The PDK used here is IHP SG13G2 with a modified .lib file: the timing, capacitance and power values were changed, while the .lef, .gds and wire RC files are unchanged. All results below are for the modified .lib, and differ from what the original PDK gives.

**src/rtl/edge_replay.sv**
```systemverilog
// Rebuilds an 8-bit level waveform from a stream of gap-tagged edge masks.
// Entries queue in a small FIFO. One pending entry counts its gap down and is then XORed into dout.
module edge_replay #(
    parameter int DEPTH = 4,
    parameter int GAPW  = 4
) (
    input  logic            clk,
    input  logic            reset,
    input  logic            in_valid,
    input  logic [7:0]      in_mask,
    input  logic [GAPW-1:0] in_gap,
    output logic            in_ready,
    input  logic            flush,
    output logic [7:0]      dout,
    output logic [7:0]      edge_out,
    output logic            busy,
    output logic            fifo_empty
);

    localparam int AW = (DEPTH > 1) ? $clog2(DEPTH) : 1;
    localparam int CW = AW + 1;
    localparam logic [CW-1:0] FULL_CNT = CW'(DEPTH);

    logic [7:0]      mask_mem_q [DEPTH];
    logic [GAPW-1:0] gap_mem_q  [DEPTH];

    logic [AW-1:0]   wr_ptr_q, wr_ptr_d;
    logic [AW-1:0]   rd_ptr_q, rd_ptr_d;
    logic [CW-1:0]   count_q, count_d;
    logic            pend_valid_q, pend_valid_d;
    logic [7:0]      pend_mask_q, pend_mask_d;
    logic [GAPW-1:0] pend_cnt_q, pend_cnt_d;
    logic [7:0]      dout_q, dout_d;
    logic [7:0]      edge_q, edge_d;

    logic full, empty, push, apply, refill, mem_we;

    always_comb begin
        full   = (count_q == FULL_CNT);
        empty  = (count_q == '0);
        push   = in_valid && !full;
        apply  = pend_valid_q && (pend_cnt_q == '0);
        refill = (!pend_valid_q || apply) && !empty;
        mem_we = push;

        wr_ptr_d     = wr_ptr_q;
        rd_ptr_d     = rd_ptr_q;
        count_d      = count_q;
        pend_valid_d = pend_valid_q;
        pend_mask_d  = pend_mask_q;
        pend_cnt_d   = pend_cnt_q;
        dout_d       = dout_q;
        edge_d       = 8'h00;

        if (apply) begin
            dout_d = dout_q ^ pend_mask_q;
            edge_d = pend_mask_q;
        end else if (pend_valid_q) begin
            pend_cnt_d = pend_cnt_q - GAPW'(1);
        end

        // Refill on the apply edge itself so gap=0 entries stream one per cycle.
        if (refill) begin
            pend_mask_d  = mask_mem_q[rd_ptr_q];
            pend_cnt_d   = gap_mem_q[rd_ptr_q];
            pend_valid_d = 1'b1;
            rd_ptr_d     = rd_ptr_q + AW'(1);
        end else if (apply) begin
            pend_valid_d = 1'b0;
        end

        if (push) begin
            wr_ptr_d = wr_ptr_q + AW'(1);
        end
        count_d = count_q + {{(CW-1){1'b0}}, push} - {{(CW-1){1'b0}}, refill};

        // Flush drops everything queued or pending, including an apply due now; dout holds.
        if (flush) begin
            wr_ptr_d     = '0;
            rd_ptr_d     = '0;
            count_d      = '0;
            pend_valid_d = 1'b0;
            pend_cnt_d   = '0;
            dout_d       = dout_q;
            edge_d       = 8'h00;
            mem_we       = 1'b0;
        end
    end

    always_ff @(posedge clk) begin
        if (reset) begin
            wr_ptr_q     <= '0;
            rd_ptr_q     <= '0;
            count_q      <= '0;
            pend_valid_q <= 1'b0;
            pend_cnt_q   <= '0;
            dout_q       <= 8'h00;
            edge_q       <= 8'h00;
        end else begin
            wr_ptr_q     <= wr_ptr_d;
            rd_ptr_q     <= rd_ptr_d;
            count_q      <= count_d;
            pend_valid_q <= pend_valid_d;
            pend_cnt_q   <= pend_cnt_d;
            dout_q       <= dout_d;
            edge_q       <= edge_d;
        end
    end

    // Payload storage carries no reset; pend_valid and the occupancy count qualify it.
    always_ff @(posedge clk) begin
        pend_mask_q <= pend_mask_d;
        if (mem_we && !reset) begin
            mask_mem_q[wr_ptr_q] <= in_mask;
            gap_mem_q[wr_ptr_q]  <= in_gap;
        end
    end

    assign in_ready   = !full;
    assign busy       = pend_valid_q || !empty;
    assign fifo_empty = empty;
    assign dout       = dout_q;
    assign edge_out   = edge_q;

endmodule

```
**config.mk**
```make
export PLATFORM = ihp-sg13g2
export DESIGN_NAME = edge_replay
export DESIGN_NICKNAME = d
export VERILOG_FILES = /design/src/rtl/edge_replay.sv
export SDC_FILE = /design/constraint.sdc
export NUM_CORES = 1
export LEC_CHECK = 0
export ABC_CLOCK_PERIOD_IN_PS = 2700
export BUFFER_PORTS_ARGS = -buffer_cell sg13g2_buf_2
export CAP_MARGIN = 10
export CORE_UTILIZATION = 54
export DETAILED_ROUTE_END_ITERATION = 12
export LIB_FILES = /design/modified/sg13g2_stdcell_typ_1p20V_25C.lib
export PLACE_DENSITY = 0.76
export REMOVE_ABC_BUFFERS = 1
export SKIP_CTS_REPAIR_TIMING = 1
export SYNTH_ARGS = -nofsm -noshare
export SYNTH_HDL_FRONTEND = slang
export SYNTH_SLANG_ARGS = --single-unit
```
**constraint.sdc**
```tcl
create_clock -name clk -period 2.7 [get_ports clk]
set_clock_uncertainty 0.05 [all_clocks]
set_input_delay 0.27 -clock clk [delete_from_list [all_inputs] [get_ports clk]]
set_output_delay 0.27 -clock clk [all_outputs]
set_load 0.03 [all_outputs]
```
**ihp-sg13g2_excerpts/config.mk**
```make
# Some lines of ihp-sg13g2/config.mk
# A value set with ?= is a default, which the design's own settings replace.
export DONT_USE_CELLS += \
sg13g2_lgcp_1 \
sg13g2_sighold \
sg13g2_slgcp_1 \
sg13g2_dfrbp_2
export CORE_MARGIN ?= 17.5
export PLACE_DENSITY ?= 0.65
export MIN_ROUTING_LAYER    ?= Metal2
export MAX_ROUTING_LAYER    ?= Metal5
```
**ihp-sg13g2_excerpts/tech.lef**
```lef
# Some lines of ihp-sg13g2/lef/sg13g2_tech.lef
LAYER Metal1
  TYPE ROUTING ;
  DIRECTION HORIZONTAL ;
  PITCH 0.42 ;
  WIDTH 0.16 ;
END Metal1
LAYER Metal2
  TYPE ROUTING ;
  DIRECTION VERTICAL ;
  PITCH 0.48 ;
  WIDTH 0.20 ;
END Metal2
LAYER Metal3
  TYPE ROUTING ;
  DIRECTION HORIZONTAL ;
  PITCH 0.42 ;
  WIDTH 0.20 ;
END Metal3
LAYER Metal4
  TYPE ROUTING ;
  DIRECTION VERTICAL ;
  PITCH 0.48 ;
  WIDTH 0.20 ;
END Metal4
LAYER Metal5
  TYPE ROUTING ;
  DIRECTION HORIZONTAL ;
  PITCH 0.42 ;
  WIDTH 0.20 ;
END Metal5
# Some lines of ihp-sg13g2/lef/sg13g2_stdcell.lef
SITE CoreSite
  CLASS CORE ;
  SIZE 0.48 BY 3.78 ;
END CoreSite
```
**ihp-sg13g2_excerpts/setRC.tcl**
```tcl
# Some lines of ihp-sg13g2/setRC.tcl
# Resistance in kohm and capacitance in pF, per um of wire. Final timing uses extracted values instead.
set_layer_rc -layer Metal2 -resistance 2.53519E-03 -capacitance 1.69121E-04
set_layer_rc -layer Metal3 -resistance 1.54329E-03 -capacitance 1.82832E-04
set_layer_rc -layer Metal4 -resistance 6.31424E-04 -capacitance 1.66454E-04
set_layer_rc -layer Metal5 -resistance 6.84051E-04 -capacitance 8.57431E-05
set_wire_rc -signal -resistance 2.07259E-03 -capacitance 1.73072E-04
set_wire_rc -clock -resistance 2.48603E-03 -capacitance 1.44812E-04
```
**ihp-sg13g2_excerpts/modified/cells.lib**
```liberty
/* modified .lib (not the original values) */
/* Excerpt of the modified library that the flow read. It holds, for a selection of cell families,
   the type with the most instances after synthesis of the first run. Some cells of the worst setup
   path after synthesis of the first run are included. Some of that path's arcs have their delay
   table, with only the index points near the path's slews and loads. Of an arc's conditions, only
   those that set its delay on the path are kept. Further tables are examples, with their first few
   index points only. Other cells, attributes and tables are omitted. */
/* /design/modified/sg13g2_stdcell_typ_1p20V_25C.lib (modified) */
library (sg13g2_stdcell_typ_1p20V_25C) {
  delay_model : table_lookup;
  capacitive_load_unit (1,pf);
  leakage_power_unit : "1pW";
  time_unit : "1ns";
  voltage_unit : "1V";
  input_threshold_pct_fall : 50;
  input_threshold_pct_rise : 50;
  nom_voltage : 1.2;
  output_threshold_pct_fall : 50;
  output_threshold_pct_rise : 50;
  slew_lower_threshold_pct_fall : 20;
  slew_lower_threshold_pct_rise : 20;
  slew_upper_threshold_pct_fall : 80;
  slew_upper_threshold_pct_rise : 80;
  power_lut_template (POWER_7x7ds1) {
    variable_1 : input_transition_time;
    variable_2 : total_output_net_capacitance;
  }
  lu_table_template (TIMING_DELAY_7x7ds1) {
    variable_1 : input_net_transition;
    variable_2 : total_output_net_capacitance;
  }
  power_lut_template (passive_POWER_7x1ds1) {
    variable_1 : input_transition_time;
  }
  cell (sg13g2_a21oi_1) {
    area : 9.072;
    cell_leakage_power : 90.4368;
    pin (Y) {
      direction : "output";
      function : "!((A1*A2)+B1)";
      max_capacitance : 0.3;
    }
    pin (A1) {
      direction : "input";
      capacitance : 0.00286322;
      rise_capacitance : 0.00283662;
      fall_capacitance : 0.00288982;
    }
    pin (A2) {
      direction : "input";
      capacitance : 0.00289702;
      rise_capacitance : 0.00294103;
      fall_capacitance : 0.002853;
    }
    pin (B1) {
      direction : "input";
      capacitance : 0.00273438;
      rise_capacitance : 0.00280136;
      fall_capacitance : 0.0026674;
    }
  }
  cell (sg13g2_a21oi_2) {
    area : 14.5152;
    pin (Y) {
      direction : "output";
      function : "!((A1*A2)+B1)";
      max_capacitance : 0.6;
      timing () {
        related_pin : "B1";
        timing_sense : negative_unate;
        timing_type : combinational;
        when : "(A1 * !A2)";
        cell_fall (TIMING_DELAY_7x7ds1) {
          index_1 ("0.3294, 0.6408, 1.263");
          index_2 ("0.001, 0.0468, 0.078");
          values ( \
            "0.0803437, 0.265512, 0.338706", \
            "0.101886, 0.362992, 0.463018", \
            "0.127718, 0.497513, 0.640677" \
          );
        }
      }
    }
    pin (A1) {
      direction : "input";
      capacitance : 0.00552239;
      rise_capacitance : 0.0054702;
      fall_capacitance : 0.00557456;
    }
    pin (A2) {
      direction : "input";
      capacitance : 0.00577627;
      rise_capacitance : 0.00586279;
      fall_capacitance : 0.00568974;
    }
    pin (B1) {
      direction : "input";
      capacitance : 0.0053581;
      rise_capacitance : 0.00549257;
      fall_capacitance : 0.00522363;
    }
  }
  cell (sg13g2_and2_1) {
    area : 9.072;
    cell_leakage_power : 70.1811;
    pin (X) {
      direction : "output";
      function : "(A*B)";
      max_capacitance : 0.3;
      timing () {
        related_pin : "A";
        timing_sense : positive_unate;
        timing_type : combinational;
        cell_rise (TIMING_DELAY_7x7ds1) {
          index_1 ("0.0186, 0.0966, 0.174");
          index_2 ("0.001, 0.0234");
          values ( \
            "0.0835348, 0.170203", \
            "0.124094, 0.211989", \
            "0.15071, 0.239646" \
          );
        }
      }
    }
    pin (A) {
      direction : "input";
      capacitance : 0.00188149;
      rise_capacitance : 0.00188283;
      fall_capacitance : 0.00188015;
    }
    pin (B) {
      direction : "input";
      capacitance : 0.00187673;
      rise_capacitance : 0.00191623;
      fall_capacitance : 0.00183723;
    }
  }
  cell (sg13g2_buf_1) {
    area : 7.2576;
    cell_leakage_power : 59.5712;
    pin (X) {
      direction : "output";
      function : "A";
      max_capacitance : 0.3;
    }
    pin (A) {
      direction : "input";
      capacitance : 0.00172018;
      rise_capacitance : 0.00174247;
      fall_capacitance : 0.00169788;
    }
  }
  cell (sg13g2_buf_2) {
    area : 9.072;
    pin (X) {
      direction : "output";
      function : "A";
      max_capacitance : 0.6;
      timing () {
        related_pin : "A";
        timing_sense : positive_unate;
        timing_type : combinational;
        cell_fall (TIMING_DELAY_7x7ds1) {
          index_1 ("0.0186, 0.0966, 0.174");
          index_2 ("0.001, 0.0468");
          values ( \
            "0.066542, 0.133599", \
            "0.106088, 0.174562", \
            "0.132088, 0.202639" \
          );
        }
      }
    }
    pin (A) {
      direction : "input";
      capacitance : 0.00199064;
      rise_capacitance : 0.00202388;
      fall_capacitance : 0.0019574;
    }
  }
  cell (sg13g2_dfrbpq_1) {
    area : 48.9888;
    cell_leakage_power : 331.835;
    pin (Q) {
      direction : "output";
      function : "IQ";
      max_capacitance : 0.3;
      timing () {
        related_pin : "CLK";
        timing_sense : non_unate;
        timing_type : rising_edge;
        cell_fall (TIMING_DELAY_7x7ds1) {
          index_1 ("0.0186, 0.0966");
          index_2 ("0.001, 0.0234");
          values ( \
            "0.200571, 0.271853", \
            "0.249462, 0.320909" \
          );
        }
      }
    }
    pin (CLK) {
      direction : "input";
      capacitance : 0.00204956;
      rise_capacitance : 0.00219732;
      fall_capacitance : 0.00187718;
      internal_power () {
        rise_power (passive_POWER_7x1ds1) {
          index_1 ("0.0186, 0.0966");
          values ( \
            "0.00751182, 0.00724914" \
          );
        }
      }
    }
    pin (D) {
      direction : "input";
      capacitance : 0.00105052;
      rise_capacitance : 0.00104305;
      fall_capacitance : 0.00105799;
    }
    pin (RESET_B) {
      direction : "input";
      capacitance : 0.00376413;
      rise_capacitance : 0.00377148;
      fall_capacitance : 0.003758;
    }
    ff (IQ,IQN) {
      clear : "RESET_B'";
      clocked_on : "CLK";
      next_state : "D";
    }
  }
  cell (sg13g2_inv_1) {
    area : 5.4432;
    cell_leakage_power : 51.0326;
    pin (Y) {
      direction : "output";
      function : "!(A)";
      max_capacitance : 0.3;
      timing () {
        related_pin : "A";
        timing_sense : negative_unate;
        timing_type : combinational;
        cell_rise (TIMING_DELAY_7x7ds1) {
          index_1 ("0.0186, 0.0966, 0.174");
          index_2 ("0.001, 0.0234, 0.039");
          values ( \
            "0.0242663, 0.100178, 0.151202", \
            "0.0470034, 0.150307, 0.203364", \
            "0.058362, 0.190015, 0.24926" \
          );
        }
      }
    }
    pin (A) {
      direction : "input";
      capacitance : 0.00326889;
      rise_capacitance : 0.00332789;
      fall_capacitance : 0.00320991;
    }
  }
  cell (sg13g2_mux2_1) {
    area : 18.144;
    cell_leakage_power : 98.5356;
    pin (X) {
      direction : "output";
      function : "(!S*A0)+(S*A1)";
      max_capacitance : 0.3;
      timing () {
        related_pin : "A0";
        timing_sense : positive_unate;
        timing_type : combinational;
        cell_rise (TIMING_DELAY_7x7ds1) {
          index_1 ("0.0186, 0.0966, 0.174");
          index_2 ("0.001, 0.0234");
          values ( \
            "0.0754296, 0.142855", \
            "0.109336, 0.177079", \
            "0.13241, 0.201005" \
          );
        }
      }
      internal_power () {
        related_pin : "S";
        rise_power (POWER_7x7ds1) {
          index_1 ("0.0186, 0.0966");
          index_2 ("0.001, 0.0234, 0.039");
          values ( \
            "0.00862293, 0.0089845, 0.00901063", \
            "0.00853616, 0.00887939, 0.00893487" \
          );
        }
      }
    }
    pin (A0) {
      direction : "input";
      capacitance : 0.00230786;
      rise_capacitance : 0.0023431;
      fall_capacitance : 0.00227261;
    }
    pin (A1) {
      direction : "input";
      capacitance : 0.00239423;
      rise_capacitance : 0.00242933;
      fall_capacitance : 0.00235913;
    }
    pin (S) {
      direction : "input";
      capacitance : 0.00419176;
      rise_capacitance : 0.00423017;
      fall_capacitance : 0.00415334;
    }
  }
  cell (sg13g2_nand3_1) {
    area : 9.072;
    pin (Y) {
      direction : "output";
      function : "!(A*B*C)";
      max_capacitance : 0.3;
      timing () {
        related_pin : "B";
        timing_sense : negative_unate;
        timing_type : combinational;
        cell_rise (TIMING_DELAY_7x7ds1) {
          index_1 ("0.0186, 0.0966");
          index_2 ("0.001, 0.0234");
          values ( \
            "0.03574, 0.112645", \
            "0.0690269, 0.165072" \
          );
        }
      }
    }
    pin (A) {
      direction : "input";
      capacitance : 0.00311015;
      rise_capacitance : 0.003149;
      fall_capacitance : 0.0030713;
    }
    pin (B) {
      direction : "input";
      capacitance : 0.00325025;
      rise_capacitance : 0.0033641;
      fall_capacitance : 0.0031364;
    }
    pin (C) {
      direction : "input";
      capacitance : 0.0032175;
      rise_capacitance : 0.00334827;
      fall_capacitance : 0.00308674;
    }
  }
  cell (sg13g2_nand4_1) {
    area : 10.8864;
    cell_leakage_power : 67.7631;
    pin (Y) {
      direction : "output";
      function : "!(A*B*C*D)";
      max_capacitance : 0.3;
    }
    pin (A) {
      direction : "input";
      capacitance : 0.00310071;
      rise_capacitance : 0.00313467;
      fall_capacitance : 0.00306675;
    }
    pin (B) {
      direction : "input";
      capacitance : 0.00325117;
      rise_capacitance : 0.00335554;
      fall_capacitance : 0.00314679;
    }
    pin (C) {
      direction : "input";
      capacitance : 0.0032714;
      rise_capacitance : 0.00338949;
      fall_capacitance : 0.0031533;
    }
    pin (D) {
      direction : "input";
      capacitance : 0.00323929;
      rise_capacitance : 0.00337097;
      fall_capacitance : 0.00310761;
    }
  }
  cell (sg13g2_nor2_1) {
    area : 7.2576;
    cell_leakage_power : 59.7049;
    pin (Y) {
      direction : "output";
      function : "!(A+B)";
      max_capacitance : 0.3;
      internal_power () {
        related_pin : "B";
        rise_power (POWER_7x7ds1) {
          index_1 ("0.0186, 0.0966");
          index_2 ("0.001, 0.0234, 0.039");
          values ( \
            "0.00130969, 0.00155465, 0.00155612", \
            "0.00126078, 0.00140614, 0.00142697" \
          );
        }
      }
    }
    pin (A) {
      direction : "input";
      capacitance : 0.00288865;
      rise_capacitance : 0.00286157;
      fall_capacitance : 0.00291572;
    }
    pin (B) {
      direction : "input";
      capacitance : 0.00277311;
      rise_capacitance : 0.00284313;
      fall_capacitance : 0.00270307;
    }
  }
  cell (sg13g2_nor3_1) {
    area : 9.072;
    pin (Y) {
      direction : "output";
      function : "!(A+B+C)";
      max_capacitance : 0.3;
      timing () {
        related_pin : "A";
        timing_sense : negative_unate;
        timing_type : combinational;
        cell_rise (TIMING_DELAY_7x7ds1) {
          index_1 ("0.0186, 0.0966, 0.174");
          index_2 ("0.0234, 0.039, 0.0648");
          values ( \
            "0.22875, 0.342078, 0.529149", \
            "0.251477, 0.36516, 0.552887", \
            "0.269487, 0.383348, 0.57114" \
          );
        }
      }
    }
    pin (A) {
      direction : "input";
      capacitance : 0.00286043;
      rise_capacitance : 0.00282162;
      fall_capacitance : 0.00289923;
    }
    pin (B) {
      direction : "input";
      capacitance : 0.00287115;
      rise_capacitance : 0.00286202;
      fall_capacitance : 0.00288029;
    }
    pin (C) {
      direction : "input";
      capacitance : 0.00275382;
      rise_capacitance : 0.00282737;
      fall_capacitance : 0.00268027;
    }
  }
  cell (sg13g2_o21ai_1) {
    area : 9.072;
    cell_leakage_power : 54.4552;
    pin (Y) {
      direction : "output";
      function : "!((A1+A2)*B1)";
      max_capacitance : 0.3;
      timing () {
        related_pin : "A1";
        timing_sense : negative_unate;
        timing_type : combinational;
        cell_rise (TIMING_DELAY_7x7ds1) {
          index_1 ("0.0186, 0.0966, 0.174");
          index_2 ("0.001, 0.0234, 0.039");
          values ( \
            "0.0641678, 0.214682, 0.317745", \
            "0.0915344, 0.245791, 0.349125", \
            "0.109329, 0.272414, 0.376127" \
          );
        }
      }
    }
    pin (A1) {
      direction : "input";
      capacitance : 0.00337155;
      rise_capacitance : 0.00346418;
      fall_capacitance : 0.00327892;
    }
    pin (A2) {
      direction : "input";
      capacitance : 0.0033406;
      rise_capacitance : 0.00352754;
      fall_capacitance : 0.00315366;
    }
    pin (B1) {
      direction : "input";
      capacitance : 0.00320963;
      rise_capacitance : 0.00329962;
      fall_capacitance : 0.00311964;
    }
  }
  cell (sg13g2_or4_1) {
    area : 14.5152;
    cell_leakage_power : 75.7065;
    pin (X) {
      direction : "output";
      function : "(A+B+C+D)";
      max_capacitance : 0.3;
      timing () {
        related_pin : "A";
        timing_sense : positive_unate;
        timing_type : combinational;
        cell_rise (TIMING_DELAY_7x7ds1) {
          index_1 ("0.0186, 0.0966, 0.174");
          index_2 ("0.001, 0.0234");
          values ( \
            "0.0655235, 0.133075", \
            "0.107311, 0.174714", \
            "0.136187, 0.204788" \
          );
        }
      }
    }
    pin (A) {
      direction : "input";
      capacitance : 0.00261373;
      rise_capacitance : 0.00262703;
      fall_capacitance : 0.00260043;
    }
    pin (B) {
      direction : "input";
      capacitance : 0.00252212;
      rise_capacitance : 0.00255757;
      fall_capacitance : 0.00248668;
    }
    pin (C) {
      direction : "input";
      capacitance : 0.00248903;
      rise_capacitance : 0.00254052;
      fall_capacitance : 0.00243755;
    }
    pin (D) {
      direction : "input";
      capacitance : 0.00240611;
      rise_capacitance : 0.00251144;
      fall_capacitance : 0.00230079;
    }
  }
  cell (sg13g2_tiehi) {
    area : 7.2576;
    cell_leakage_power : 25.5491;
    pin (L_HI) {
      direction : "output";
      function : "1";
    }
  }
  cell (sg13g2_xor2_1) {
    area : 14.5152;
    cell_leakage_power : 97.953;
    pin (X) {
      direction : "output";
      function : "(A^B)";
      max_capacitance : 0.3;
      timing () {
        related_pin : "A";
        timing_sense : non_unate;
        timing_type : combinational;
        cell_rise (TIMING_DELAY_7x7ds1) {
          index_1 ("0.0186, 0.0966");
          index_2 ("0.001, 0.0234, 0.039");
          values ( \
            "0.0786931, 0.255494, 0.376584", \
            "0.117035, 0.299848, 0.421332" \
          );
        }
      }
    }
    pin (A) {
      direction : "input";
      capacitance : 0.00476857;
      rise_capacitance : 0.00482533;
      fall_capacitance : 0.00471181;
    }
    pin (B) {
      direction : "input";
      capacitance : 0.00426256;
      rise_capacitance : 0.00432992;
      fall_capacitance : 0.00419519;
    }
  }
}
```
# results with the modified .lib
The excerpt's cells in the synthesized netlist of the first run.
Instances and area: dfrbpq_1 (number 86, total area 4213.0 um^2); mux2_1 (number 57, total area 1034.2 um^2); nor2_1 (number 20, total area 145.2 um^2); nand4_1 (number 11, total area 119.8 um^2); and2_1 (number 9, total area 81.6 um^2); buf_1 (number 9, total area 65.3 um^2); xor2_1 (number 8, total area 116.1 um^2); a21oi_1 (number 8, total area 72.6 um^2); o21ai_1 (number 8, total area 72.6 um^2); inv_1 (number 7, total area 38.1 um^2); or4_1 (number 3, total area 43.5 um^2); buf_2 (number 3, total area 27.2 um^2); nor3_1 (number 3, total area 27.2 um^2); a21oi_2 (number 2, total area 29.0 um^2); nand3_1 (number 2, total area 18.1 um^2); tiehi (number 1, total area 7.3 um^2); other types (18) (number 52, total area 938.0 um^2); all cells (number 289, total area 7048.9 um^2).

Slew, load and delay along the worst setup path after synthesis of the first run. Ideal clock, no wire load.

Path kind: reg2reg. Clock arrival at the launching flip-flop: 0.0000 ns.

Arcs: dfrbpq_1 (pins CLK -> Q, transitions rise -> fall, input slew 0.0000 ns, fanout 1, load capacitance 0.0020 pF, cell delay 0.1920 ns); buf_2 (pins A -> X, transitions fall -> fall, input slew 0.0224 ns, fanout 10, load capacitance 0.0311 pF, cell delay 0.1126 ns); nor3_1 (pins A -> Y, transitions fall -> rise, input slew 0.0647 ns, fanout 5, load capacitance 0.0429 pF, cell delay 0.3844 ns); a21oi_2 (pins B1 -> Y, transitions rise -> fall, input slew 0.4640 ns, fanout 6, load capacitance 0.0180 pF, cell delay 0.1703 ns); buf_2 (pins A -> X, transitions fall -> fall, input slew 0.1597 ns, fanout 10, load capacitance 0.0393 pF, cell delay 0.1860 ns); nand3_1 (pins B -> Y, transitions fall -> rise, input slew 0.0805 ns, fanout 1, load capacitance 0.0034 pF, cell delay 0.0720 ns); nand2b_1 (pins B -> Y, transitions rise -> fall, input slew 0.0696 ns, fanout 2, load capacitance 0.0021 pF, cell delay 0.0704 ns).

Data arrival time: 1.1877 ns. Required time: 2.4876 ns. Path slack: 1.2999 ns.

# results with the modified .lib
==> results.md, run 1 <==
| Metric | Value |
|---|---|
| Run status | finished, violations left |
| Failing checks | fanout limit |
| Wire length of the first global-routing pass | 16,500 microns |
| Maximum ir drop on the vdd rail | 4.66 mV |
| Nets | 440 |
| Count of input and output buffers | 34 |
| Pre-Repair DR Iteration Count | 4 |
| Floorplan die area | 0.0223 sq mm |
| Synth Instances | 289 |
| Count of final max-slew check failures | 0 |
| Startpoint kind of the worst setup timing path | flip-flop |
| Dominant combinational cell family by area after synthesis | multiplexers |
| Number of max-fanout violations in the final report | 1 |
| Reported leakage power | 148 nW |
| PwrDens | 273 mW/mm^2 |
| Wire per inst | 23.8 microns |
| # Taps | 0 |
| Hold path startpoint | in_gap[0] |
| Library cells used by synthesis | 34 |
| Capturing element type of the critical path | flip-flop |
| CP required | 2.83 ns |
| Die Y-Extent | 149 microns |
| Multiplexer fraction of the synthesized cell area | 0.212 |
| Pin count of the biggest net entering global routing | 17 |
| Cell Chain, Critical Path | nor2_2 > a21oi_2 > nand4_1 > buf_1 > mux2_1 |
| Endpoint of the worst hold-timing path | gap_mem_q[1][0] |
| Total number of placement rows | 29 |
| Compound-Gate Fraction of Synth Area | 0.0353 |
| Simple logic cell fraction of the synthesized area | 0.0940 |
| Max-capacitance violation count | 0 |
| TritonCTS clock tree | done |
| Final sum of negative setup slack | 0 ns |
| Core Area | 0.0125 sq mm |
| Pin slew with the least headroom to its limit | 0.487 ns |
| Post-CTS clock slew at the launch and capture registers of the worst setup and hold paths | 0.04 ns |
| Reg-to-Reg End | mask_mem_q[0][7] |
| Flip-flop and latch count after synthesis | 86 |
| Layout Utilization | 0.670 |
| Placed inst area | 0.00787 sq mm |
| Setup repair after global routing missed its margin | no |
| Number of warnings reported in the yosys synthesis log | 1 |
| Starting Density | 0.565 |
| Area added between synthesis and finish | 18.5% |
| I/O pin cnt | 35 |
| Largest fanout on the critical path | 8 |
| Post-route design area | 0.00835 sq mm |
| Global placer's final weighted congestion | 0.461 |
| Post-synth top area cell | dfrbpq_1 |
| Starting DRT DRC Count | 162 |
| Post-synthesis sequential area ratio | 0.598 |
| Period Utilization, post-route | 0.663 |
| Clock Path Buffers | 2 |
| Number of antenna violations at the first check in global routing | 0 |
| Xor-xnor portion of the synthesized cell area | 0.0227 |
| Number of buffers and inverters on the critical path | 1 |
| DR DRC count | 0 |
| FILL cells | 567 |
| HPWL after detailed placement | 7760 microns |
| Cells taking the most area after synthesis | dfrbpq_1, mux2_1, mux4_1 |
| Worst-path cell with the longest stage delay | nand4_1 |
| Cts bufs inserted | 17 |
| Achievable frequency | 558 MHz |
| Arrival time at the worst endpoint | 1.92 ns |
| Max-slew headroom at the worst pin | 0.806 |
| Cell class contributing the biggest share of worst-path delay | simple AND/OR/NAND/NOR gates |
| Worst hold path cell count | 2 |
| Crit path largest cell delay | 0.47 ns |
| Class of the tightest hold or removal check | in -> reg |
| DIE WIDTH | 149 microns |
| Source of the worst register-to-register timing path | count_q[0] |
| Fraction of final layout cells sized beyond drive strength 1 | 0.150 |
| Number of hold violations in the final report | 0 |
| Area of the mapped netlist | 0.00705 sq mm |
| Synthesized area divided by synthesized cell count | 24.4 sq um |
| Ant. Diodes | 0 |
| Later-pin clock latency in the skew report | 0.33 ns |
| Via count of the first global-routing pass | 2,568 |
| Number of vias per cell | 5.53 |
| Portion of synthesized cell area occupied by the leading cell type | 0.598 |
| WL final | 10,300 microns |
| Worst-case reg-to-reg path depth | 5 |
| Remaining global-route overflow | 0 |
| Shortest clock period the worst path allows after layout | 1.79 ns |
| R2r setup slk | 0.91 ns |
| Count of nets left with antenna violations after detail routing | 0 |
| Via count | 2,388 |
| Path type of the worst setup path | reg -> reg |
| Num Clock Sinks | 86 |
| Overall Global Routing Usage | 0.0669 |
| Root Buffer Master | buf_4 |
| Endpoints failing setup | 0 |
| Depth of the CTS H-tree | 4 |
==> flip-flops by register name, summed over array words and instances, names as in the netlist, named ones only <==
register      flops
count_q           3
pend_mask_q       8
edge_out          8
gap_mem_q        16
pend_valid_q      1
wr_ptr_q          2
mask_mem_q       32
rd_ptr_q          2
dout              8
pend_cnt_q        4
==> per-layer routing <==
metal | wire length, microns | share of wire | vias to the layer above | global-route usage
Metal5 | 0 | 0 | - | 0
Metal4 | 91 | 0.0089 | 0 | 0
Metal3 | 4670 | 0.45 | 25 | 0.107
Metal2 | 5520 | 0.54 | 1058 | 0.167
Metal1 | - | - | 1305 | -
==> how the worst max path moves through the flow <==
stage | startpoint | to | slack (ns) | depth (start not counted)
after floorplan | count_q[1] | gap_mem_q[0][0] | 1.09 | 4
after global placement | in_valid | mask_mem_q[0][0] | 0.90 | 6
after detailed placement | in_valid | mask_mem_q[1][1] | 0.91 | 6
after CTS | count_q[0] | mask_mem_q[0][7] | 0.91 | 5
after global routing | count_q[0] | mask_mem_q[1][1] | 0.75 | 5
final | count_q[0] | mask_mem_q[0][7] | 0.91 | 5
==> per-stage QoR <==
stage          hold slack (ns)  total power, W  setup WS, ns  std cells
2_1_floorplan            0.281         0.00148          1.09        355
3_3_place_gp             0.312         0.00153         0.897        405
3_5_place_dp             0.312         0.00154         0.915        405
4_1_cts                 0.0956         0.00230         0.906        432
5_1_grt                 0.0892         0.00238         0.751        432
6_report                 0.110         0.00228         0.909        432
==> cells by family (layout without fill, tap and decap cells) <==
| group | count (synthesis) | in the layout |
|---|---|---|
| compound gates | 24 | 24 |
| xor+xnor | 11 | 11 |
| buf+inv | 27 | 85 |
| flops | 86 | 86 |
| mux | 69 | 69 |
| other cells | 1 | 86 |
| simple gates | 71 | 71 |
==> layout by cell type (no fill, tap or decap), types with 7 or more instances in the layout <==
cell and instances:
nand2_1 9, tiehi 86, xor2_1 8, mux2_1 57, mux4_1 12, and2_1 9, buf_8 16, o21ai_1 8
buf_2 44, nor2_1 20, nand4_1 11, dfrbpq_1 86, inv_1 7, buf_1 16, a21oi_1 8
==> Yosys cell counts <==
cell type / n
a21o_1: 3
a21oi_1: 8
a21oi_2: 2
a221oi_1: 1
a22oi_1: 2
and2_1: 9
and3_1: 2
and4_1: 3
buf_1: 9
buf_2: 3
buf_4: 4
buf_8: 3
dfrbpq_1: 86
inv_1: 7
inv_2: 1
mux2_1: 57
mux4_1: 12
nand2_1: 9
nand2b_1: 3
nand3_1: 2
nand3b_1: 1
nand4_1: 11
nor2_1: 20
nor2_2: 1
nor2b_1: 1
nor3_1: 3
nor4_1: 1
o21ai_1: 8
or2_1: 1
or3_1: 1
or4_1: 3
tiehi: 1
xnor2_1: 3
xor2_1: 8
==> power breakdown <==
group	internal [W]	switching [W]
sequential	0.00130	0.0000544
combinational	0.000110	0.0000690
clock	0.000484	0.000267
==> layout make-up <==
type | count | area [sq um] | share of cell area
multi-input combinational | 175 | 2560 | 0.307
clock buffer | 27 | 483 | 0.0578
sequential | 86 | 4210 | 0.504
tie | 86 | 624 | 0.0747
timing repair buffer | 50 | 425 | 0.0508
inverter | 8 | 45.4 | 0.00543
(Power assumes the default switching activity.)
==> run 2, diff against run 1 <==
--- a/config.mk
+++ b/config.mk
@@ -5,7 +5,8 @@
 export SDC_FILE = /design/constraint.sdc
 export NUM_CORES = 1
 export LEC_CHECK = 0
-export ABC_CLOCK_PERIOD_IN_PS = 2700
+export ABC_AREA = 1
+export ABC_CLOCK_PERIOD_IN_PS = 1700
 export BUFFER_PORTS_ARGS = -buffer_cell sg13g2_buf_2
 export CAP_MARGIN = 10
 export CORE_UTILIZATION = 54
==> constraint.sdc (replaced) <==
create_clock -name clk -period 1.7 [get_ports clk]
set_clock_uncertainty 0.05 [all_clocks]
set_input_delay 0.17 -clock clk [delete_from_list [all_inputs] [get_ports clk]]
set_output_delay 0.17 -clock clk [all_outputs]
set_load 0.03 [all_outputs]
# results with the modified .lib
==> results.md, run 2 <==
| Metric | Value |
|---|---|
| Source of the worst register-to-register timing path | pend_cnt_q[0] |
| Commonest non-fill, non-tap cells in the layout | dfrbpq_1, tiehi, nor2_1, a21oi_1, inv_1 |
| Library cells used by synthesis | 25 |
| Placed inst area | 0.00829 sq mm |
| Routed Metal4 length | 188 microns |
| Die Y-Extent | 153 microns |
| Comb pwr share | 0.132 |
| Fraction of final layout cells sized beyond drive strength 1 | 0.168 |
| Floorplan die area | 0.0233 sq mm |
| Synth Instances | 449 |
| Reg-to-Reg End | pend_mask_q[0] |
| Number of max-fanout violations in the final report | 1 |
| Number of warnings reported in the yosys synthesis log | 1 |
| Post-synthesis sequential area ratio | 0.564 |
| Class of the tightest hold or removal check | in -> reg |
| Shortest clock period the worst path allows after layout | 1.45 ns |
| Final sum of negative setup slack | 0 ns |
| Net switching component of the power | 0.000891 W |
| Capturing element type of the critical path | flip-flop |
| Core Area | 0.0133 sq mm |
| Synthesized area divided by synthesized cell count | 16.6 sq um |
| Most common library cells after synthesis | dfrbpq_1, a21oi_1, nor2_1, inv_1, nor3_1 |
| Post-CTS clock slew at the launch and capture registers of the worst setup and hold paths | 0.04 ns |
| Area added between synthesis and finish | 19.6% |
| Global placer's final weighted congestion | 0.479 |
| Number of antenna violations at the first check in global routing | 0 |
| TritonCTS clock tree | done |
| Xor-xnor portion of the synthesized cell area | 0.00583 |
| Count of nets left with antenna violations after detail routing | 0 |
| Overall Global Routing Usage | 0.0719 |
| R2r setup slk | 0.25 ns |
| Dominant combinational cell family by area after synthesis | simple AND/OR/NAND/NOR gates |
| Fraction of power consumed by sequential logic | 0.566 |
| Run status | finished, violations left |
| Simple logic cell fraction of the synthesized area | 0.205 |
| Worst-case reg-to-reg path depth | 9 |
| Cts bufs inserted | 17 |
| Crit path largest cell delay | 0.25 ns |
| Flip-flop and latch count after synthesis | 86 |
| # Taps | 0 |
| Num Clock Sinks | 86 |
| Wire per inst | 18.9 microns |
| Startpoint kind of the worst setup timing path | flip-flop |
| Most frequent cell after synthesis | dfrbpq_1 |
| Pre-Repair DR Iteration Count | 4 |
| Setup repair after global routing missed its margin | no |
| Switching Fraction | 0.226 |
| Max-slew headroom at the worst pin | 0.902 |
| Via count of the first global-routing pass | 3,283 |
| Total number of placement rows | 30 |
| Largest fanout on the critical path | 8 |
| Path type of the worst setup path | reg -> reg |
| CP required | 1.80 ns |
| Multiplexer fraction of the synthesized cell area | 0 |
| Endpoints failing setup | 0 |
| Layout Utilization | 0.673 |
| DR DRC count | 0 |
| Flip-flop count of the largest register, all copies and words added | 32 |
| Max-capacitance violation count | 0 |
| I/O pin cnt | 35 |
| Wire length of the first global-routing pass | 19,500 microns |
| Post-synth top area cell | dfrbpq_1 |
| Share of total power in the clock network | 0.302 |
| Starting DRT DRC Count | 132 |
| Portion of synthesized cell area occupied by the leading cell type | 0.564 |
| Compound-Gate Fraction of Synth Area | 0.129 |
| Clock Path Buffers | 2 |
| DIE WIDTH | 153 microns |
| Remaining global-route overflow | 0 |
| Cell Chain, Critical Path | nor2_2 > inv_2 > nor3_2 > nor2b_2 > nor2_2 > buf_1 > buf_1 > nor2_1 > a21oi_1 |
| Largest registers | mask_mem_q: 32 flops, gap_mem_q: 16 flops |
| Later-pin clock latency in the skew report | 0.33 ns |
| Hold path startpoint | in_mask[6] |
| Worst-path cell with the longest stage delay | dfrbpq_1 |
| Routed wl Metal3 | 5310 microns |
| Failing checks | fanout limit |
| Maximum ir drop on the vdd rail | 12.2 mV |
| Ant. Diodes | 0 |
| Pin count of the biggest net entering global routing | 17 |
| Starting Density | 0.563 |
| Arrival time at the worst endpoint | 1.55 ns |
| Pin slew with the least headroom to its limit | 0.246 ns |
| Achievable frequency | 690 MHz |
| WL final | 11,700 microns |
| Cells taking the most area after synthesis | dfrbpq_1, a21oi_1, nor2_1 |
| Number of hold violations in the final report | 0 |
| FILL cells | 652 |
| Via count | 3,193 |
| HPWL after detailed placement | 9090 microns |
| Post-route design area | 0.00894 sq mm |
| Worst hold margin | 0.0230 ns |
| Worst hold path cell count | 3 |
| Count of final max-slew check failures | 0 |
| Number of vias per cell | 5.17 |
| Wl on Metal2 | 6190 microns |
| Nets | 626 |
| Endpoint of the worst hold-timing path | mask_mem_q[2][6] |
| Count of input and output buffers | 34 |
| Area of the mapped netlist | 0.00747 sq mm |
| Dominant synthesized flop cell | dfrbpq_1 |
| Top reg by flops | mask_mem_q |
| PwrDens | 442 mW/mm^2 |
| Root Buffer Master | buf_4 |
| Depth of the CTS H-tree | 4 |
| Total internal power | 0.00306 W |
| Reported leakage power | 162 nW |
| Period Utilization, post-route | 0.852 |
[run 2: cells by family (layout without fill, tap and decap cells)]
logic type | count (synthesis) | after routing
AOI/OAI and AO/OA | 100 | 100
and+or+nand+nor | 175 | 175
other | 1 | 86
buffers and inverters | 84 | 168
xor gates and xnor gates | 3 | 3
DFF | 86 | 86
[run 2: power groups by stage]
stage	clock network [W]	logic, W	registers [W]
2_1_floorplan	0	0.000345	0.00222
3_3_place_gp	0	0.000479	0.00224
3_5_place_dp	0	0.000506	0.00225
4_1_cts	0.00122	0.000511	0.00223
5_1_grt	0.00130	0.000614	0.00226
6_report	0.00119	0.000523	0.00223
[run 2: layout make-up]
cell class	count	area [sq um]	area share
Multi-Input combinational cell	278	2540	0.285
Clock buffer	27	483	0.0540
Tie cell	86	624	0.0698
Sequential cell	86	4210	0.471
Inverter	65	367	0.0410
Timing Repair Buffer	76	708	0.0792
[run 2: metrics by stage]
stage               power, W  std cells  setup WS, ns
global placement     0.00272        581         0.331
floorplan            0.00256        515         0.376
global route         0.00417        618         0.122
CTS                  0.00396        608         0.253
detailed placement   0.00276        581         0.273
finish               0.00395        618         0.251
[run 2: how the worst max path moves through the flow]
| stage | from | to | slack (ns) | cells after the start |
|---|---|---|---|---|
| after floorplan | count_q[1] | pend_cnt_q[3] | 0.38 | 6 |
| after global placement | count_q[1] | mask_mem_q[3][3] | 0.33 | 7 |
| after detailed placement | count_q[1] | mask_mem_q[0][0] | 0.27 | 7 |
| after CTS | count_q[1] | mask_mem_q[0][0] | 0.25 | 7 |
| after global routing | pend_cnt_q[0] | pend_mask_q[0] | 0.12 | 9 |
| final | pend_cnt_q[0] | pend_mask_q[0] | 0.25 | 9 |
[run 2: metal layers]
metal   up-vias  track usage  share of wire
Metal5        -            0              0
Metal4        0            0          0.016
Metal3       41        0.117           0.45
Metal2     1387        0.177           0.53
Metal1     1765            -              -
[run 2: critical path, delay by kind of cell (launching register included)]
kind                   cells  cell delay [ns]
and+or+nand+nor            5             0.42
DFF                        1             0.25
buffers and inverters      3             0.45
AOI/OAI and AO/OA          1             0.09
==> run 3, diff against run 2 <==
--- a/config.mk
+++ b/config.mk
@@ -11,10 +11,12 @@
 export CAP_MARGIN = 10
 export CORE_UTILIZATION = 54
 export DETAILED_ROUTE_END_ITERATION = 12
+export GPL_TIMING_DRIVEN = 0
 export LIB_FILES = /design/modified/sg13g2_stdcell_typ_1p20V_25C.lib
 export PLACE_DENSITY = 0.76
 export REMOVE_ABC_BUFFERS = 1
 export SKIP_CTS_REPAIR_TIMING = 1
+export SKIP_LAST_GASP = 1
 export SYNTH_ARGS = -nofsm -noshare
 export SYNTH_HDL_FRONTEND = slang
 export SYNTH_SLANG_ARGS = --single-unit
# results with the modified .lib
==> results.md, run 3 (synthesis gave the netlist of run 2 again) <==
| Metric | Value |
|---|---|
| Crit path largest cell delay | 0.22 ns |
| Starting Density | 0.563 |
| Count of nets left with antenna violations after detail routing | 0 |
| Worst-path cell with the longest stage delay | dfrbpq_1 |
| Number of max-fanout violations in the final report | 1 |
| Pre-Repair DR Iteration Count | 4 |
| Commonest non-fill, non-tap cells in the layout | dfrbpq_1, tiehi, nor2_1, a21oi_1, inv_1 |
| Flip-flop count of the largest register, all copies and words added | 32 |
| Area added between synthesis and finish | 20.3% |
| Ant. Diodes | 0 |
| Fraction of final layout cells sized beyond drive strength 1 | 0.177 |
| CP required | 1.82 ns |
| Run status | finished, violations left |
| Count of input and output buffers | 34 |
| Maximum ir drop on the vdd rail | 3.96 mV |
| Overall Global Routing Usage | 0.0746 |
| WL final | 12,200 microns |
| Number of hold violations in the final report | 0 |
| Capturing element type of the critical path | flip-flop |
| HPWL after detailed placement | 9210 microns |
| Floorplan die area | 0.0233 sq mm |
| Global placer's final weighted congestion | 0.473 |
| Cts bufs inserted | 17 |
| Cell Chain, Critical Path | buf_1 > buf_2 > inv_2 > buf_2 > buf_2 > a21oi_1 > a21oi_1 > a21oi_2 |
| Pin slew with the least headroom to its limit | 0.212 ns |
| Reported leakage power | 160 nW |
| Worst hold margin | 0.0611 ns |
| Wire per inst | 19.6 microns |
| I/O pin cnt | 35 |
| Clock Path Buffers | 2 |
| Max-capacitance violation count | 0 |
| Depth of the CTS H-tree | 4 |
| Nets | 629 |
| Root Buffer Master | buf_4 |
| Top reg by flops | mask_mem_q |
| Via count | 3,223 |
| Achievable frequency | 644 MHz |
| Pin count of the biggest net entering global routing | 17 |
| PwrDens | 440 mW/mm^2 |
| Period Utilization, post-route | 0.913 |
| Starting DRT DRC Count | 143 |
| Die Y-Extent | 153 microns |
| Wire length of the first global-routing pass | 19,900 microns |
| Number of placed instances with taps included | 582 |
| Failing checks | fanout limit |
| Number of antenna violations at the first check in global routing | 0 |
| Class of the tightest hold or removal check | in -> reg |
| Max-slew headroom at the worst pin | 0.915 |
| Endpoints failing setup | 0 |
| Core Area | 0.0133 sq mm |
| Count of final max-slew check failures | 0 |
| Num Clock Sinks | 86 |
| TritonCTS clock tree | done |
| Largest registers | mask_mem_q: 32 flops, gap_mem_q: 16 flops |
| Later-pin clock latency in the skew report | 0.33 ns |
| Startpoint kind of the worst setup timing path | flip-flop |
| Post-CTS clock slew at the launch and capture registers of the worst setup and hold paths | 0.04 ns |
| DR DRC count | 0 |
| Hold path startpoint | flush |
| # Taps | 0 |
| Most Frequent Cell on Critical Path | buf_2 |
| Arrival time at the worst endpoint | 1.67 ns |
| DIE WIDTH | 153 microns |
| Largest fanout on the critical path | 8 |
| Remaining global-route overflow | 0 |
| Number of vias per cell | 5.19 |
| Path type of the worst setup path | reg -> reg |
| Total number of placement rows | 30 |
| Shortest clock period the worst path allows after layout | 1.55 ns |
| Non-filler instance count after layout | 621 |
| Start point of the critical path | rd_ptr_q[0] |
| Setup repair after global routing missed its margin | no |
| Via count of the first global-routing pass | 3,290 |
| Layout Utilization | 0.677 |
| Source of the worst register-to-register timing path | rd_ptr_q[0] |
-- run 3: cell types whose count changed in the layout (fill, tap and decap cells not counted) --
| cell | previous run | this run |
|---|---|---|
| buf_2 | 46 | 52 |
| dlygate4sd3_1 | 10 | 12 |
| buf_1 | 30 | 25 |
-- run 3: layer usage --
layer | GRT usage | wire [microns] | vias to the layer above
Metal5 | 0 | 0 | -
Metal4 | 0.00216 | 251 | 0
Metal3 | 0.113 | 5230 | 53
Metal2 | 0.194 | 6700 | 1392
Metal1 | - | - | 1778
-- run 3: path summary, 6_finish.rpt --
| check | endpoint | slack [ns] | cells after the start |
|---|---|---|---|
| setup / recovery | pend_mask_q[7] | 0.15 | 8 |
| hold / removal | pend_cnt_q[0] | 0.06 | 4 |
| setup reg to reg | pend_mask_q[7] | 0.15 | 8 |
| hold reg to reg | mask_mem_q[0][2] | 0.32 | 2 |
-- run 3: critical path, delay by kind of cell (launching register included) --
family | cells | cell delay [ns]
compound gates | 3 | 0.38
buf+inv | 5 | 0.73
flops | 1 | 0.22
-- run 3: power by group --
group	switching, W	internal [W]	total (W)
Sequential	0.000123	0.00210	0.00222
Combinational	0.000343	0.000196	0.000539
Clock	0.000425	0.000769	0.00119
-- run 3: area by class of cell --
cell class / count / area, sq um
Timing Repair Buffer: 79 / 758
Multi-Input combinational cell: 278 / 2540
Tie cell: 86 / 624
Inverter: 65 / 367
Clock buffer: 27 / 483
Fill cell: 666 / 4290
Sequential cell: 86 / 4210
-- run 3: metrics by stage --
step | total power (W) | instance area, sq um | setup slack (ns) | setup TNS (ns)
4_1_cts | 0.00396 | 8780 | -0.0262 | -0.0262
3_5_place_dp | 0.00275 | 8300 | -0.0581 | -0.300
3_3_place_gp | 0.00269 | 8060 | -0.0100 | -0.0220
5_1_grt | 0.00418 | 8990 | 0.0309 | 0
2_1_floorplan | 0.00256 | 7750 | 0.376 | 0
6_report | 0.00396 | 8990 | 0.148 | 0
